==> src/rtl/serial_adder_pkg.sv <==
// Shared types and sizing helpers for the serial adder.
// Optional feature macro: SERIAL_ADDER_OVF_EN (signed overflow output).
package serial_adder_pkg;

    typedef enum logic [1:0] {
        StIdle = 2'd0,
        StRun  = 2'd1,
        StDone = 2'd2
    } state_e;

    // Number of slice cycles needed for one add.
    function automatic int unsigned calc_n(input int unsigned width, input int unsigned slice);
        return width / slice;
    endfunction

    // Slice counter width; never narrower than one bit so N == 1 still has a counter.
    function automatic int unsigned calc_cnt_w(input int unsigned width,
                                               input int unsigned slice);
        int unsigned n;
        n = width / slice;
        return (n <= 1) ? 1 : $clog2(n);
    endfunction

endpackage

==> src/rtl/adder_slice.sv <==
// Combinational SLICE-bit ripple-carry chain of full-adder cells.
// Optional feature macro: SERIAL_ADDER_OVF_EN (exposes carry into the MSB cell).
module adder_slice #(
    parameter int unsigned SLICE = 4
) (
    input  logic [SLICE-1:0] a,
    input  logic [SLICE-1:0] b,
    input  logic             cin,
    output logic [SLICE-1:0] s,
    output logic             c
`ifdef SERIAL_ADDER_OVF_EN
    ,
    output logic             c_msb_in
`endif
);

    logic [SLICE:0] w_carry;

    assign w_carry[0] = cin;

    for (genvar i = 0; i < SLICE; i++) begin : g_fa
        assign s[i]           = a[i] ^ b[i] ^ w_carry[i];
        assign w_carry[i + 1] = (a[i] & b[i]) | (w_carry[i] & (a[i] ^ b[i]));
    end

    assign c = w_carry[SLICE];

`ifdef SERIAL_ADDER_OVF_EN
    assign c_msb_in = w_carry[SLICE-1];
`endif

endmodule

==> src/rtl/serial_adder.sv <==
// Multi-cycle adder: adds SLICE bits per clock with the carry held in a register,
// valid/ready handshakes on both sides.
// Optional feature macro: SERIAL_ADDER_OVF_EN (adds the ovf signed-overflow port).
module serial_adder
    import serial_adder_pkg::*;
#(
    parameter int unsigned WIDTH = 32,
    parameter int unsigned SLICE = 4
) (
    input  logic             clk,
    input  logic             reset,
    input  logic             in_valid,
    output logic             in_ready,
    input  logic [WIDTH-1:0] a,
    input  logic [WIDTH-1:0] b,
    input  logic             cin,
    output logic             out_valid,
    input  logic             out_ready,
    output logic [WIDTH-1:0] s,
    output logic             cout
`ifdef SERIAL_ADDER_OVF_EN
    ,
    output logic             ovf
`endif
);

    localparam int unsigned N    = calc_n(WIDTH, SLICE);
    localparam int unsigned CntW = calc_cnt_w(WIDTH, SLICE);

    state_e            r_state;
    state_e            w_state_next;
    logic [WIDTH-1:0]  r_a;
    logic [WIDTH-1:0]  r_b;
    logic [WIDTH-1:0]  r_s;
    logic [WIDTH-1:0]  w_s_next;
    logic              r_carry;
    logic              r_cout;
    logic [CntW-1:0]   r_cnt;
    logic              w_accept;
    logic              w_last;
    logic [SLICE-1:0]  w_sum;
    logic              w_slice_c;
`ifdef SERIAL_ADDER_OVF_EN
    logic              r_ovf;
    logic              w_msb_c;
`endif

    assign w_accept = in_valid && (r_state == StIdle);
    assign w_last   = (r_state == StRun) && (r_cnt == CntW'(N - 1));

    adder_slice #(
        .SLICE (SLICE)
    ) u_slice (
        .a        (r_a[SLICE-1:0]),
        .b        (r_b[SLICE-1:0]),
        .cin      (r_carry),
        .s        (w_sum),
        .c        (w_slice_c)
`ifdef SERIAL_ADDER_OVF_EN
        ,
        .c_msb_in (w_msb_c)
`endif
    );

    // New sum slice enters at the MSB end; after N shifts r_s holds the full sum.
    if (N == 1) begin : g_s_single
        assign w_s_next = w_sum;
    end else begin : g_s_shift
        assign w_s_next = {w_sum, r_s[WIDTH-1:SLICE]};
    end

    // State register.
    always_ff @(posedge clk or posedge reset) begin
        if (reset) begin
            r_state <= StIdle;
        end else begin
            r_state <= w_state_next;
        end
    end

    // Next-state decode.
    always_comb begin
        w_state_next = r_state;
        unique case (r_state)
            StIdle:  if (in_valid)  w_state_next = StRun;
            StRun:   if (w_last)    w_state_next = StDone;
            StDone:  if (out_ready) w_state_next = StIdle;
            default:                w_state_next = StIdle;
        endcase
    end

    // Operand shift registers, carry, counter and result registers.
    always_ff @(posedge clk or posedge reset) begin
        if (reset) begin
            r_a     <= '0;
            r_b     <= '0;
            r_s     <= '0;
            r_carry <= 1'b0;
            r_cout  <= 1'b0;
            r_cnt   <= '0;
`ifdef SERIAL_ADDER_OVF_EN
            r_ovf   <= 1'b0;
`endif
        end else if (w_accept) begin
            r_a     <= a;
            r_b     <= b;
            r_carry <= cin;
            r_cnt   <= '0;
        end else if (r_state == StRun) begin
            r_a     <= r_a >> SLICE;
            r_b     <= r_b >> SLICE;
            r_s     <= w_s_next;
            r_carry <= w_slice_c;
            r_cnt   <= r_cnt + CntW'(1);
            if (w_last) begin
                r_cout <= w_slice_c;
`ifdef SERIAL_ADDER_OVF_EN
                // Signed overflow: carry into MSB differs from carry out of MSB.
                r_ovf  <= w_msb_c ^ w_slice_c;
`endif
            end
        end
    end

    assign in_ready  = (r_state == StIdle);
    assign out_valid = (r_state == StDone);
    assign s         = r_s;
    assign cout      = r_cout;
`ifdef SERIAL_ADDER_OVF_EN
    assign ovf       = r_ovf;
`endif

endmodule

==> config.mk <==
export PLATFORM = asap7
export DESIGN_NAME = serial_adder
export DESIGN_NICKNAME = d
export VERILOG_FILES = /design/src/rtl/serial_adder_pkg.sv /design/src/rtl/adder_slice.sv /design/src/rtl/serial_adder.sv
export SDC_FILE = /design/constraint.sdc
export NUM_CORES = 1
export LEC_CHECK = 0
export ABC_AREA = 1
export BUFFER_PORTS_ARGS = -buffer_cell BUFx2_ASAP7_75t_R
export CORE_ASPECT_RATIO = 1.2
export CORE_MARGIN = 1
export CORE_UTILIZATION = 25
export CORNER = WC
export CTS_CLUSTER_SIZE = 8
export DETAILED_ROUTE_END_ITERATION = 12
export PLACE_DENSITY = 0.55
export SLEW_MARGIN = 20
export SYNTH_ARGS = -nofsm -noshare
export SYNTH_HDL_FRONTEND = slang
export SYNTH_HIERARCHICAL = 1
export SYNTH_MINIMUM_KEEP_SIZE = 0
export SYNTH_SLANG_ARGS = --single-unit
==> constraint.sdc <==
# times in ps, capacitances in fF
create_clock -name clk -period 522 [get_ports clk]
set_input_delay 26.1 -clock clk [delete_from_list [all_inputs] [get_ports clk]]
set_output_delay 26.1 -clock clk [all_outputs]
set_load 2 [all_outputs]
# Word-level counts from Yosys, hierarchy flattened
# Index checks and enable logic that the tools add are counted.
# W data, S select, Z words.
# word_totals
reg_bits	103
input_bits	69
output_inout_bits	35
wordCells	54
# classes
add_sub_neg	1
eq_ne	6
mux	12
bitwise	21
n_reduce_logical	7
# ops
op	count
$mux W32	4
$and A1 B1 Y1	8
$xor A1 B1 Y1	8
$mux W2	3
$mux W3	2
$pmux W2 S3	1
$reduce_and A3 Y1	2
$ne A2 B2 Y1 const B	2
$or A1 B1 Y1	4
$add A3 B1 Y3 const B	1
$eq A3 B3 Y1 const B	1
$eq A2 B1 Y1 const B	1
$eq A2 B2 Y1 const B	1
$logic_and A1 B1 Y1	2
$logic_not A2 Y1	1
$mux W1	2
$ne A2 B1 Y1 const B	1
$reduce_and A2 Y1	1
$reduce_bool A2 Y1	1
$not A1 Y1	1

# Longest topological paths before layout
# Gate-level depths: netlist of run 1.
# logic_depth
depth_word	11
mapped_depth	11
depth_no_buf	11

# Hierarchy
# The synthesis of run 1 kept the hierarchy.
# modules_own_cells
module	instances	cells_each	area_per_inst_um2	seq_area_each_um2
serial_adder	1	570	83.543	39.045
adder_slice	1	12	1.400	0.000

# Least setup slack after synthesis of run 1
# No wires, ideal clock.
# synth_timing
path_type	register -> register
from	register r_b[0]
to	register r_s[31], in the netlist s[31]
setup_time_ps	34.8
arrival_time_ps	461.1
required_ps	487.2
path_slack_ps	26.1
path_stages_with_launch	12
n_path_buf	0
period_less_slack_ps	495.9
path_cell_list	DFFASRHQNx1 > INVx1 > FAx1 > INVx3 > FAx1 > INVx3 > FAx1 > INVx3 > FAx1 > INVx3 > AND3x1 > AO21x1
# synth_between
elab_chain_cells	8
word_cells_on_any_way	9
cone_classes	bitwise (9)
# synth_rtl
item	line_no	source
start, declared	serial_adder.sv:33	logic [WIDTH-1:0] r_b;
start signal, assigned	serial_adder.sv:111	r_b <= r_b >> SLICE;
$xor A1 B1 Y1	adder_slice.sv:23	assign w_carry[i + 1] = (a[i] & b[i]) | (w_carry[i] & (a[i] ^ b[i]));
$and A1 B1 Y1	adder_slice.sv:23	
$or A1 B1 Y1 (*)	adder_slice.sv:23	
$and A1 B1 Y1 (*)	adder_slice.sv:23	
$or A1 B1 Y1 (*)	adder_slice.sv:23	
$and A1 B1 Y1 (*)	adder_slice.sv:23	
$or A1 B1 Y1 (*)	adder_slice.sv:23	
$xor A1 B1 Y1 (*)	adder_slice.sv:22	assign s[i] = a[i] ^ b[i] ^ w_carry[i];
net w_sum[3]	serial_adder.sv:41	logic [SLICE-1:0] w_sum;
end signal, assigned	serial_adder.sv:112	r_s <= w_s_next;
end, declared	serial_adder.sv:34	logic [WIDTH-1:0] r_s;
# Mark *: on every way through the listed nets, which the timed path passes. The rest lies on a longest branch.
# A chain may end at the register's enable or synchronous reset.

# Worst setup path in the final report of run 1
# Same ends and word-level chain as after synthesis.

==> results of run 1 <==
==> logic make-up after synthesis <==
group	share of synthesized area, %
other cells	0.0515
fa+ha+maj	0.961
xor+xnor	0.189
flops	46.0
compound gates	13.2
simple gates	28.8
buf+inv	10.9
==> cells in the mapped netlist <==
library cell / n / area [um2]
INVx5: 1 / 0.102
OA21x2: 1 / 0.102
AND3x1: 5 / 0.437
BUFx2: 7 / 0.510
NOR3x1: 61 / 9.78
NOR2x2: 1 / 0.146
NAND2x2: 2 / 0.292
NAND3x1: 3 / 0.481
AO21x1: 33 / 2.89
NAND2x1: 116 / 10.1
BUFx3: 9 / 0.787
TIEHIx1: 1 / 0.0437
INVx1: 102 / 4.46
XNOR2x2: 1 / 0.160
NOR2x1: 35 / 3.06
AND2x2: 1 / 0.0875
DFFASRHQNx1: 103 / 39.0
FAx1: 4 / 0.816
OAI22x1: 9 / 1.31
AOI21x1: 52 / 6.07
INVx3: 9 / 0.656
OAI21x1: 7 / 0.816
BUFx12f: 4 / 1.05
BUFx6f: 4 / 0.583
BUFx4f: 8 / 0.933
INVx2: 3 / 0.175
==> flip-flops by register name (all words and copies together) (netlist names) <==
name	cells
cout	1
r_a	32
r_b	32
r_carry	1
r_cnt	3
r_state	2
s	32
==> layout by cell type (no fill, tap or decap), types with 7 or more instances in the layout <==
cell and n:
INVx1 99, OAI22x1 9, NOR2x1 35, AO21x1 33, OAI21x1 7, TIEHIx1 103, INVx3 10, BUFx2 305
NAND2x1 116, DFFASRHQNx1 103, BUFx4 9, AOI21x1 52, NOR3x1 61
==> per-layer routing <==
layer  GRT usage, %  wire length [um]
M7                0                 0
M4             1.59               112
M5             1.33                45
M2             12.1               721
M3             11.2               892
M6                0                 0
==> cell type report <==
| class | instances | share of cell area [%] |
|---|---|---|
| clock buffers | 12 | 1.19 |
| clock inverters | 4 | 0.568 |
| inverters | 115 | 4.76 |
| multi-input cells | 331 | 31.7 |
| flip-flops and latches | 103 | 33.8 |
| well taps | 148 | 3.74 |
| tie cells | 103 | 3.90 |
| repair buffers | 315 | 20.3 |
==> power groups by stage <==
stage / registers [uW] / logic, uW / clock network, uW
after floorplan: 330 / 435 / 0
after global placement: 337 / 488 / 0
after detailed placement: 338 / 489 / 0
after CTS: 332 / 545 / 111
after global routing: 337 / 577 / 116
final: 332 / 541 / 108
==> worst max-delay path, cell delays in order (launching register included) <==
cell	delay, ps
DFFASRHQNx1	95
INVx2	22
FAx1	49
INVx3	20
FAx1	45
INVx3	20
FAx1	45
INVx3	20
FAx1	91
INVx3	18
AND3x1	37
AO21x1	24
==> metrics by stage <==
stage	area [um2]	utilization, %	total power (uW)
after floorplan	89.4	-	765
after global placement	98.9	29.5	825
after detailed placement	98.9	29.5	827
after CTS	115	34.2	989
after global routing	115	34.4	1030
final	115	34.4	981
==> worst max path at each step <==
stage,cells past startpoint,to,from
final,11,s[31]$_DFFE_PP0P_,r_b[0]$_DFFE_PP0P_
after global routing,11,s[31]$_DFFE_PP0P_,r_b[0]$_DFFE_PP0P_
after CTS,11,s[31]$_DFFE_PP0P_,r_b[0]$_DFFE_PP0P_
after detailed placement,11,s[31]$_DFFE_PP0P_,r_b[0]$_DFFE_PP0P_
after global placement,11,s[31]$_DFFE_PP0P_,r_b[0]$_DFFE_PP0P_
after floorplan,1,cout$_DFFE_PP0P_,reset
==> timing repair <==
| item | CTS | global route |
|---|---|---|
| gates resized for setup | 0 | 2 |
| endpoints found under the setup margin | 0 | 1 |
| hold buffers | 188 | 11 |
| endpoints found under the hold margin | 124 | 63 |
==> impl_metrics.toml, run 1 <==
[outcome]
status = "finished, final reports clean"

[hold_path]
holdPathEnd = "r_a[10]$_DFFE_PP0P_"
min_path_type = "input pin to flop"
worstHoldStart = "a[10]"
min_path_cells = 5

[timing]
rsz0062_at_grt = "true"
tightest_slew_ps = 240
fin_tns_setup_ps = 0
fin_crit_sh_pct = 97.8
finalCriticalPeriod_ps = 511
finalMaxSlewViolations = 0
slew_headroom_pct = 24.9
hold_viol_final = 0
skew_ps = 7.75
setup_viol = 0
hold_ws_ps = 6.78
fin_ws_ps = 11.3
max_freq_ghz = 1.96

[worst_setup_path]
critPathMaxFanout = 2
crit_type = "flop to flop"
worstSetupEndpointType = "flop"
r2r-end = "s[31]$_DFFE_PP0P_"
rrSetupSlack_ps = 11
cp.required_ps = 596
timing.rr.start = "r_b[0]$_DFFE_PP0P_"
reg2reg_depth = 11
arrival_ps = 585
cp-start-kind = "flop"

[clock_tree]
root_buffer = "BUFx4"
clock_sinks = 103
numCtsBuffers = 9
cts_tree = "built"
clk_pin_slew_ps = 49
cts_setup_buffers = 0
clk_path_buf_depth = 2
htreeDepth = 3
clk_latency_ps = 100

[power_and_ir_drop]
intPower_uw = 552
seq_power_share_pct = 33.8
power_frac_comb_pct = 55.2
peakVddDrop_uv = 2280
cellLeakagePower_uw = 1.04
p_sw_share_pct = 43.7
p_sw_uw = 428
power.density_nw_per_um2 = 8500
p_clk_share_pct = 11.0

[cells_and_area]
syn2layout_area_growth_pct = 35.9
multi_input_area_um2 = 36.6
nets = 1051
diodes = 0
final_cells = 1131
ff_latch_area_um2 = 39.0
fillers = 1671
drive_gt1_share_pct = 35.9

[grt]
grt-ovfl-total = 0
grt_pass1_wl_mm = 2.91
gr-usage-all-layers_pct = 5.41
grt_pass1_vias = 6089
grt_max_degree = 60

[floorplan]
die_y_um = 22.2
initial_core_util_pct = 25.3
coreArea_um2 = 336
io_pins = 104
die_area_um2 = 418
num_rows = 74
die_w_um = 18.8

[detailed_routing]
post_drt_wl_per_cell_um = 1.57
drt_iter0_markers = 157
first_pass_iters = 3
wl_mm = 1.77
vias = 6061
drc = 0
ant_nets = 0
vias_per_cell = 5.36

[job]
cap_violations = 0

[synth]
ys_types = 26
avgSynthCellArea_um2 = 0.146
yosysSeqAreaShare_pct = 46.0
synth_seq_cells = 103
yosysWarningCount = 33
netlist_instances = 582
synth_area_um2 = 84.9

[placement]
dp_cells = 916
dp_hpwl_mm = 1.19
io_buffers = 103
place_ws_ps = 10.0
place.gp.congestion = 0.525
No activity file was read; power rests on OpenSTA's default activity.
==> run 2, diff against run 1 <==
--- a/config.mk
+++ b/config.mk
@@ -5,15 +5,14 @@
 export SDC_FILE = /design/constraint.sdc
 export NUM_CORES = 1
 export LEC_CHECK = 0
-export ABC_AREA = 1
 export BUFFER_PORTS_ARGS = -buffer_cell BUFx2_ASAP7_75t_R
 export CORE_ASPECT_RATIO = 1.2
 export CORE_MARGIN = 1
-export CORE_UTILIZATION = 25
+export CORE_UTILIZATION = 51
 export CORNER = WC
 export CTS_CLUSTER_SIZE = 8
 export DETAILED_ROUTE_END_ITERATION = 12
-export PLACE_DENSITY = 0.55
+export PLACE_DENSITY = 0.88
 export SLEW_MARGIN = 20
 export SYNTH_ARGS = -nofsm -noshare
 export SYNTH_HDL_FRONTEND = slang
==> run 2 against run 1 <==
Die area is 54% lower. Core utilization is 36 points higher. Wire length is 8.4% lower. Clock power down 10%. Setup slack lost 11 ps. Sequential share of layout area grew 6.8 points. Critical path type unchanged. Largest power group unchanged. Highest routed layer unchanged.
==> impl_metrics.toml, run 2 <==
[detailed_routing]
first_pass_iters = 4
drc = 0
vias = 5704
vias_per_cell = 6.35
post_drt_wl_per_cell_um = 1.81
ant_nets = 0
wl_mm = 1.62
drt_iter0_markers = 174

[worst_setup_path]
critPathLaunch = "r_carry$_DFFE_PP0P_"
timing.rr.start = "r_carry$_DFFE_PP0P_"
max_stage_delay_ps = 101
path_delay_family = "adder cells"
critPathMaxFanout = 2
arrival_ps = 592
cp_num_buf_inv = 5
worstPathCellList = "INVx1, FAx1, INVx3, FAx1, INVx3, FAx1, INVx3, FAx1, INVx3, OR3x1, OA21x2"
cp.required_ps = 592
crit_type = "flop to flop"
critical-path-slowest-cell = "DFFASRHQNx1"
worstSetupEndpointType = "flop"
cp-start-kind = "flop"

[synth]
synth.area.top_cells = "DFFASRHQNx1, OA222x2, INVx1"
yosysSeqAreaShare_pct = 54.2
ys_types = 25
synth_top_area_share_pct = 54.2
avgSynthCellArea_um2 = 0.153
synthTopCellsByCount = "INVx1, DFFASRHQNx1, OA222x2, INVx2, OA21x2"
synth_most_common_cell = "INVx1"
yosysWarningCount = 33
synth.largest_area_cell = "DFFASRHQNx1"
synth-async-reset-ratio_pct = 100
netlist_instances = 472
synth_area_um2 = 72.1
synth_seq_cells = 103
dominantRegCellSynth = "DFFASRHQNx1"

[cells_and_area]
final_cells = 898
syn2layout_area_growth_pct = 33.4
final_cell_mix = "BUFx2, INVx1, DFFASRHQNx1, TIEHIx1, OA222x2"
diodes = 0
mostFrequentLayoutCell = "BUFx2"
drive_gt1_share_pct = 51.7
nets = 873
design_area_um2 = 96.2

[job]
cap_violations = 0

[clock_tree]
cts_tree = "built"
cts_setup_buffers = 0
clk_latency_ps = 99
root_buffer = "BUFx4"
clk_path_buf_depth = 2
clock_sinks = 103
clk_pin_slew_ps = 48
numCtsBuffers = 9
htreeDepth = 3

[timing]
setup_viol = 0
max_freq_ghz = 1.92
hold_viol_final = 0
slew_headroom_pct = 34.6
finalCriticalPeriod_ps = 522
finalMaxSlewViolations = 0
fin_crit_sh_pct = 99.9
skew_ps = 8.50
rsz0062_at_grt = "true"
tightest_slew_ps = 209

[outcome]
status = "finished, final reports clean"

[power_and_ir_drop]
peakVddDrop_uv = 4930
cellLeakagePower_uw = 0.871
power.density_nw_per_um2 = 9150

[placement]
place_area_um2 = 84.5
place.gp.congestion = 0.577
io_buffers = 103
dp_cells = 750
dp_hpwl_mm = 1.01

[floorplan]
coreArea_um2 = 137
die_y_um = 15.0
initial_core_util_pct = 52.6
die_area_um2 = 193
num_rows = 47
io_pins = 104
die_w_um = 12.9

[grt]
grt_pass1_wl_mm = 2.63
grt_pass1_vias = 5534
gr-usage-all-layers_pct = 10.4
grt-ovfl-total = 0
grt_max_degree = 56

[hold_path]
min_path_type = "input pin to flop"
worstHoldStart = "a[5]"
## run 2: changes by cell type after synthesis, sizes merged, moves of 34 or more
cell,before,now
OA21,1,43
INV,115,160
NOR3,61,0
OA222,0,52
OR3,0,34
NAND2,118,3
AOI21,52,4
## run 2: cell type report
cell class                 instances  area [um2]
sequential                       103        39.0
clock inverter                     6        1.06
multi-input combinational        176        21.7
inverter                         160        7.98
tap                               94        2.74
clock buffer                       9       0.919
fill                             573        40.9
tie                              103        4.51
timing repair buffer             247        18.3
## run 2: cell families after synthesis
logic type                 Yosys count  share of synthesized area, %
buffers and inverters              192                          15.7
AOI/OAI and AO/OA                  118                          22.2
DFF                                103                          54.2
and+or+nand+nor                     54                          6.72
adders and majority gates            4                          1.13
other                                1                        0.0607
## run 2: worst paths after layout
check / cells past startpoint / slack (ps) / endpoint
max: 11 / 0.4 / s[31]$_DFFE_PP0P_
max in group asynchronous: 5 / 336 / r_a[0]$_DFFE_PP0P_
max reg2reg: 11 / 0.4 / s[31]$_DFFE_PP0P_
min in group asynchronous: 4 / 17 / s[2]$_DFFE_PP0P_
min reg2reg: 1 / 101 / r_cnt[1]$_DFFE_PP0P_
min: 5 / 4 / r_a[5]$_DFFE_PP0P_
## run 2: per-stage QoR
stage / TNS (ps) / hold slack (ps) / util [%] / total power, uW / worst slack (ps)
detailed placement: 0 / 62.8 / 61.6 / 770 / 9.30
global route: -15.2 / 0.412 / 70.2 / 911 / -15.2
floorplan: 0 / 33.1 / - / 712 / 12.3
CTS: 0 / 0.354 / 70.0 / 875 / 2.44
finish: 0 / 3.96 / 70.2 / 880 / 0.355
global placement: 0 / 62.2 / 61.6 / 759 / 18.0
## run 2: timing repair
| item | in CTS | in global routing |
|---|---|---|
| hold endpoints to repair | 121 | 3 |
| hold buffers | 130 | 3 |
| endpoints found under the setup margin | 0 | 1 |
| gates resized for setup | 0 | 0 |
## run 2: per-layer routing
metal,track usage [%],vias up,wire length (um)
M4,3.55,56,206
M6,0,0,0
M3,22.2,488,875
M2,21.8,3073,482
M5,3.29,0,58
M7,0,-,0
M1,-,2087,-
## run 2: power by group
part | leakage, uW | internal, uW | total [uW] | switching (uW)
Clock | 0.0261 | 31.2 | 96.9 | 65.7
Combinational | 0.603 | 229 | 452 | 222
Sequential | 0.242 | 290 | 331 | 40.7
Total | 0.871 | 551 | 880 | 328
## run 2: worst min-delay path, stage by stage
cell and delay (ps):
BUFx2 23, BUFx2 26, BUFx2 27, NOR2x1 17, AOI21x1 13
==> run 3, diff against run 2 <==
--- a/config.mk
+++ b/config.mk
@@ -5,10 +5,11 @@
 export SDC_FILE = /design/constraint.sdc
 export NUM_CORES = 1
 export LEC_CHECK = 0
+export ABC_AREA = 1
 export BUFFER_PORTS_ARGS = -buffer_cell BUFx2_ASAP7_75t_R
 export CORE_ASPECT_RATIO = 1.2
 export CORE_MARGIN = 1
-export CORE_UTILIZATION = 51
+export CORE_UTILIZATION = 52
 export CORNER = WC
 export CTS_CLUSTER_SIZE = 8
 export DETAILED_ROUTE_END_ITERATION = 12
==> run 3 against run 2 <==
First-iteration DRC count shrank 48%. Register-to-register slack better by 7 ps. Sequential power about the same. Clock power is 7% higher. Core utilization increased by 1.6 points. Sequential share of layout area fell by 6.6 points. Non-clock buffer count increased by 73. Cell area increased by 19%. Global-route usage rose by 0.14 points. Count of clock-buffer cells in the layout is 1 higher. Power is 12% higher. Largest power group unchanged. Highest routed layer unchanged.
==> impl_metrics.toml, run 3 (synthesized netlist as in run 1, its figures left out) <==
[outcome]
status = "finished, final reports clean"

[floorplan]
coreArea_um2 = 160
die_y_um = 16
die_w_um = 13.7
initial_core_util_pct = 53.1
num_rows = 51
die_area_um2 = 219
io_pins = 104

[clock_tree]
root_buffer = "BUFx4"
clk_pin_slew_ps = 46
cts_tree = "built"
numCtsBuffers = 9
htreeDepth = 3
clk_path_buf_depth = 2
clock_sinks = 103
clk_latency_ps = 102

[worst_setup_path]
cp-start-kind = "flop"
worstPathCellList = "INVx2, FAx1, INVx3, FAx1, INVx3, FAx1, INVx3, FAx1, INVx3, AND3x1, AO21x1"
cp.required_ps = 594
worstSetupEndpointType = "flop"
rrSetupSlack_ps = 7
cp_num_buf_inv = 5
critPathLaunch = "r_b[0]$_DFFE_PP0P_"
critPathMaxFanout = 2
timing.rr.start = "r_b[0]$_DFFE_PP0P_"
arrival_ps = 587
reg2reg_depth = 11
critPathCapture = "s[31]$_DFFE_PP0P_"
path_delay_family = "adder cells"
critical-path-slowest-cell = "DFFASRHQNx1"
path_depth = 11
crit_type = "flop to flop"
r2r-end = "s[31]$_DFFE_PP0P_"
max_stage_delay_ps = 95

[detailed_routing]
m3WireLength_um = 985
wl_m2_um = 556
m4WireLength_um = 187
drt_iter0_markers = 91
post_drt_wl_per_cell_um = 1.67
vias_per_cell = 5.81
ant_nets = 0
first_pass_iters = 4
drc = 0
wl_mm = 1.82
vias = 6333

[timing]
fin_crit_sh_pct = 98.7
tightest_slew_ps = 200
finalMaxSlewViolations = 0
hold_ws_ps = 4.90
hold_viol_final = 0
rsz0062_at_grt = "true"
finalCriticalPeriod_ps = 515
slew_headroom_pct = 37.6
skew_ps = 9.14
setup_viol = 0
max_freq_ghz = 1.94

[cells_and_area]
syn2layout_area_growth_pct = 35.1
final_cell_mix = "BUFx2, NAND2x1, DFFASRHQNx1, TIEHIx1, INVx1"
drive_gt1_share_pct = 36.2
multi_input_area_um2 = 36.6
mostFrequentLayoutCell = "BUFx2"
ff_latch_area_um2 = 39.0
fillers = 721
diodes = 0
final_cells = 1090
nets = 1056

[placement]
dp_hpwl_mm = 1.09
place.gp.congestion = 0.567
dp_cells = 875
io_buffers = 103

[grt]
grt_pass1_wl_mm = 2.96
gr-usage-all-layers_pct = 10.5
grt_pass1_vias = 6480
grt_max_degree = 65
grt-ovfl-total = 0

[power_and_ir_drop]
peakVddDrop_uv = 3030
cellLeakagePower_uw = 1.06
p_sw_uw = 438
intPower_uw = 548
p_clk_share_pct = 10.5
power.density_nw_per_um2 = 8610
p_sw_share_pct = 44.4
power_frac_comb_pct = 55.8
seq_power_share_pct = 33.7

[job]
cap_violations = 0

[hold_path]
min_path_cells = 4
min_path_type = "input pin to flop"
-- run 3: cell count changes in the layout (fill, tap and decap cells not counted), sizes merged, moves of 42 or more --
cell,delta
OA21,-42
NOR3,+61
INV,-43
AOI21,+48
NAND2,+115
OA222,-52
BUF,+74
-- run 3: area by class of cell --
cell class / instances / area share [%]
Clock inverter: 6 / 0.559
Tap cell: 102 / 2.59
Sequential cell: 103 / 34.0
Timing Repair Buffer: 320 / 21.2
Inverter: 115 / 4.79
Multi-Input combinational cell: 331 / 31.9
Clock buffer: 10 / 0.978
Tie cell: 103 / 3.93
-- run 3: worst min path at each step --
| stage | start | to | slack (ps) |
|---|---|---|---|
| after floorplan | a[28] | r_a[28]$_DFFE_PP0P_ | 31 |
| after global placement | b[30] | r_b[30]$_DFFE_PP0P_ | 58 |
| after detailed placement | b[30] | r_b[30]$_DFFE_PP0P_ | 58 |
| after CTS | a[8] | r_a[8]$_DFFE_PP0P_ | -44 |
| after global routing | b[6] | r_b[6]$_DFFE_PP0P_ | 0.3 |
| final | in_valid | r_a[26]$_DFFE_PP0P_ | 5 |
-- run 3: power groups by stage --
stage	clock network, uW	registers, uW	logic [uW]
finish	104	333	551
global route	110	337	581
CTS	104	331	541
detailed placement	0	337	489
global placement	0	335	483
floorplan	0	330	435
-- run 3: worst min-delay path: stages --
cell     delay (ps)
BUFx2            29
OAI21x1          37
NAND2x1          25
NAND2x1          14
-- run 3: what timing repair did --
item / in CTS / in global routing
setup buffers: 0 / 0
gates resized for setup: 0 / 2
endpoints found under the setup margin: 0 / 1
endpoints found under the hold margin: 128 / 78
hold buffers: 181 / 16
-- run 3: routing by layer --
layer	vias to the layer above	part of all wire (%)	GRT usage, %
M2	3410	31	21.3
M5	0	4.8	4.48
M1	2472	-	-
M3	375	54	22.8
M4	76	10	2.72
M6	0	0	0
M7	-	0	0
-- run 3: through the flow --
step,instance area [um2],utilization (%),TNS (ps),setup slack (ps),total power [uW]
finish,115,71.8,0,7.02,987
global route,115,71.8,-13.1,-13.1,1030
CTS,113,70.7,0,5.11,977
detailed placement,98.0,61.3,0,12.6,826
global placement,98.0,61.3,0,18.0,818
floorplan,89.4,-,0,12.3,765
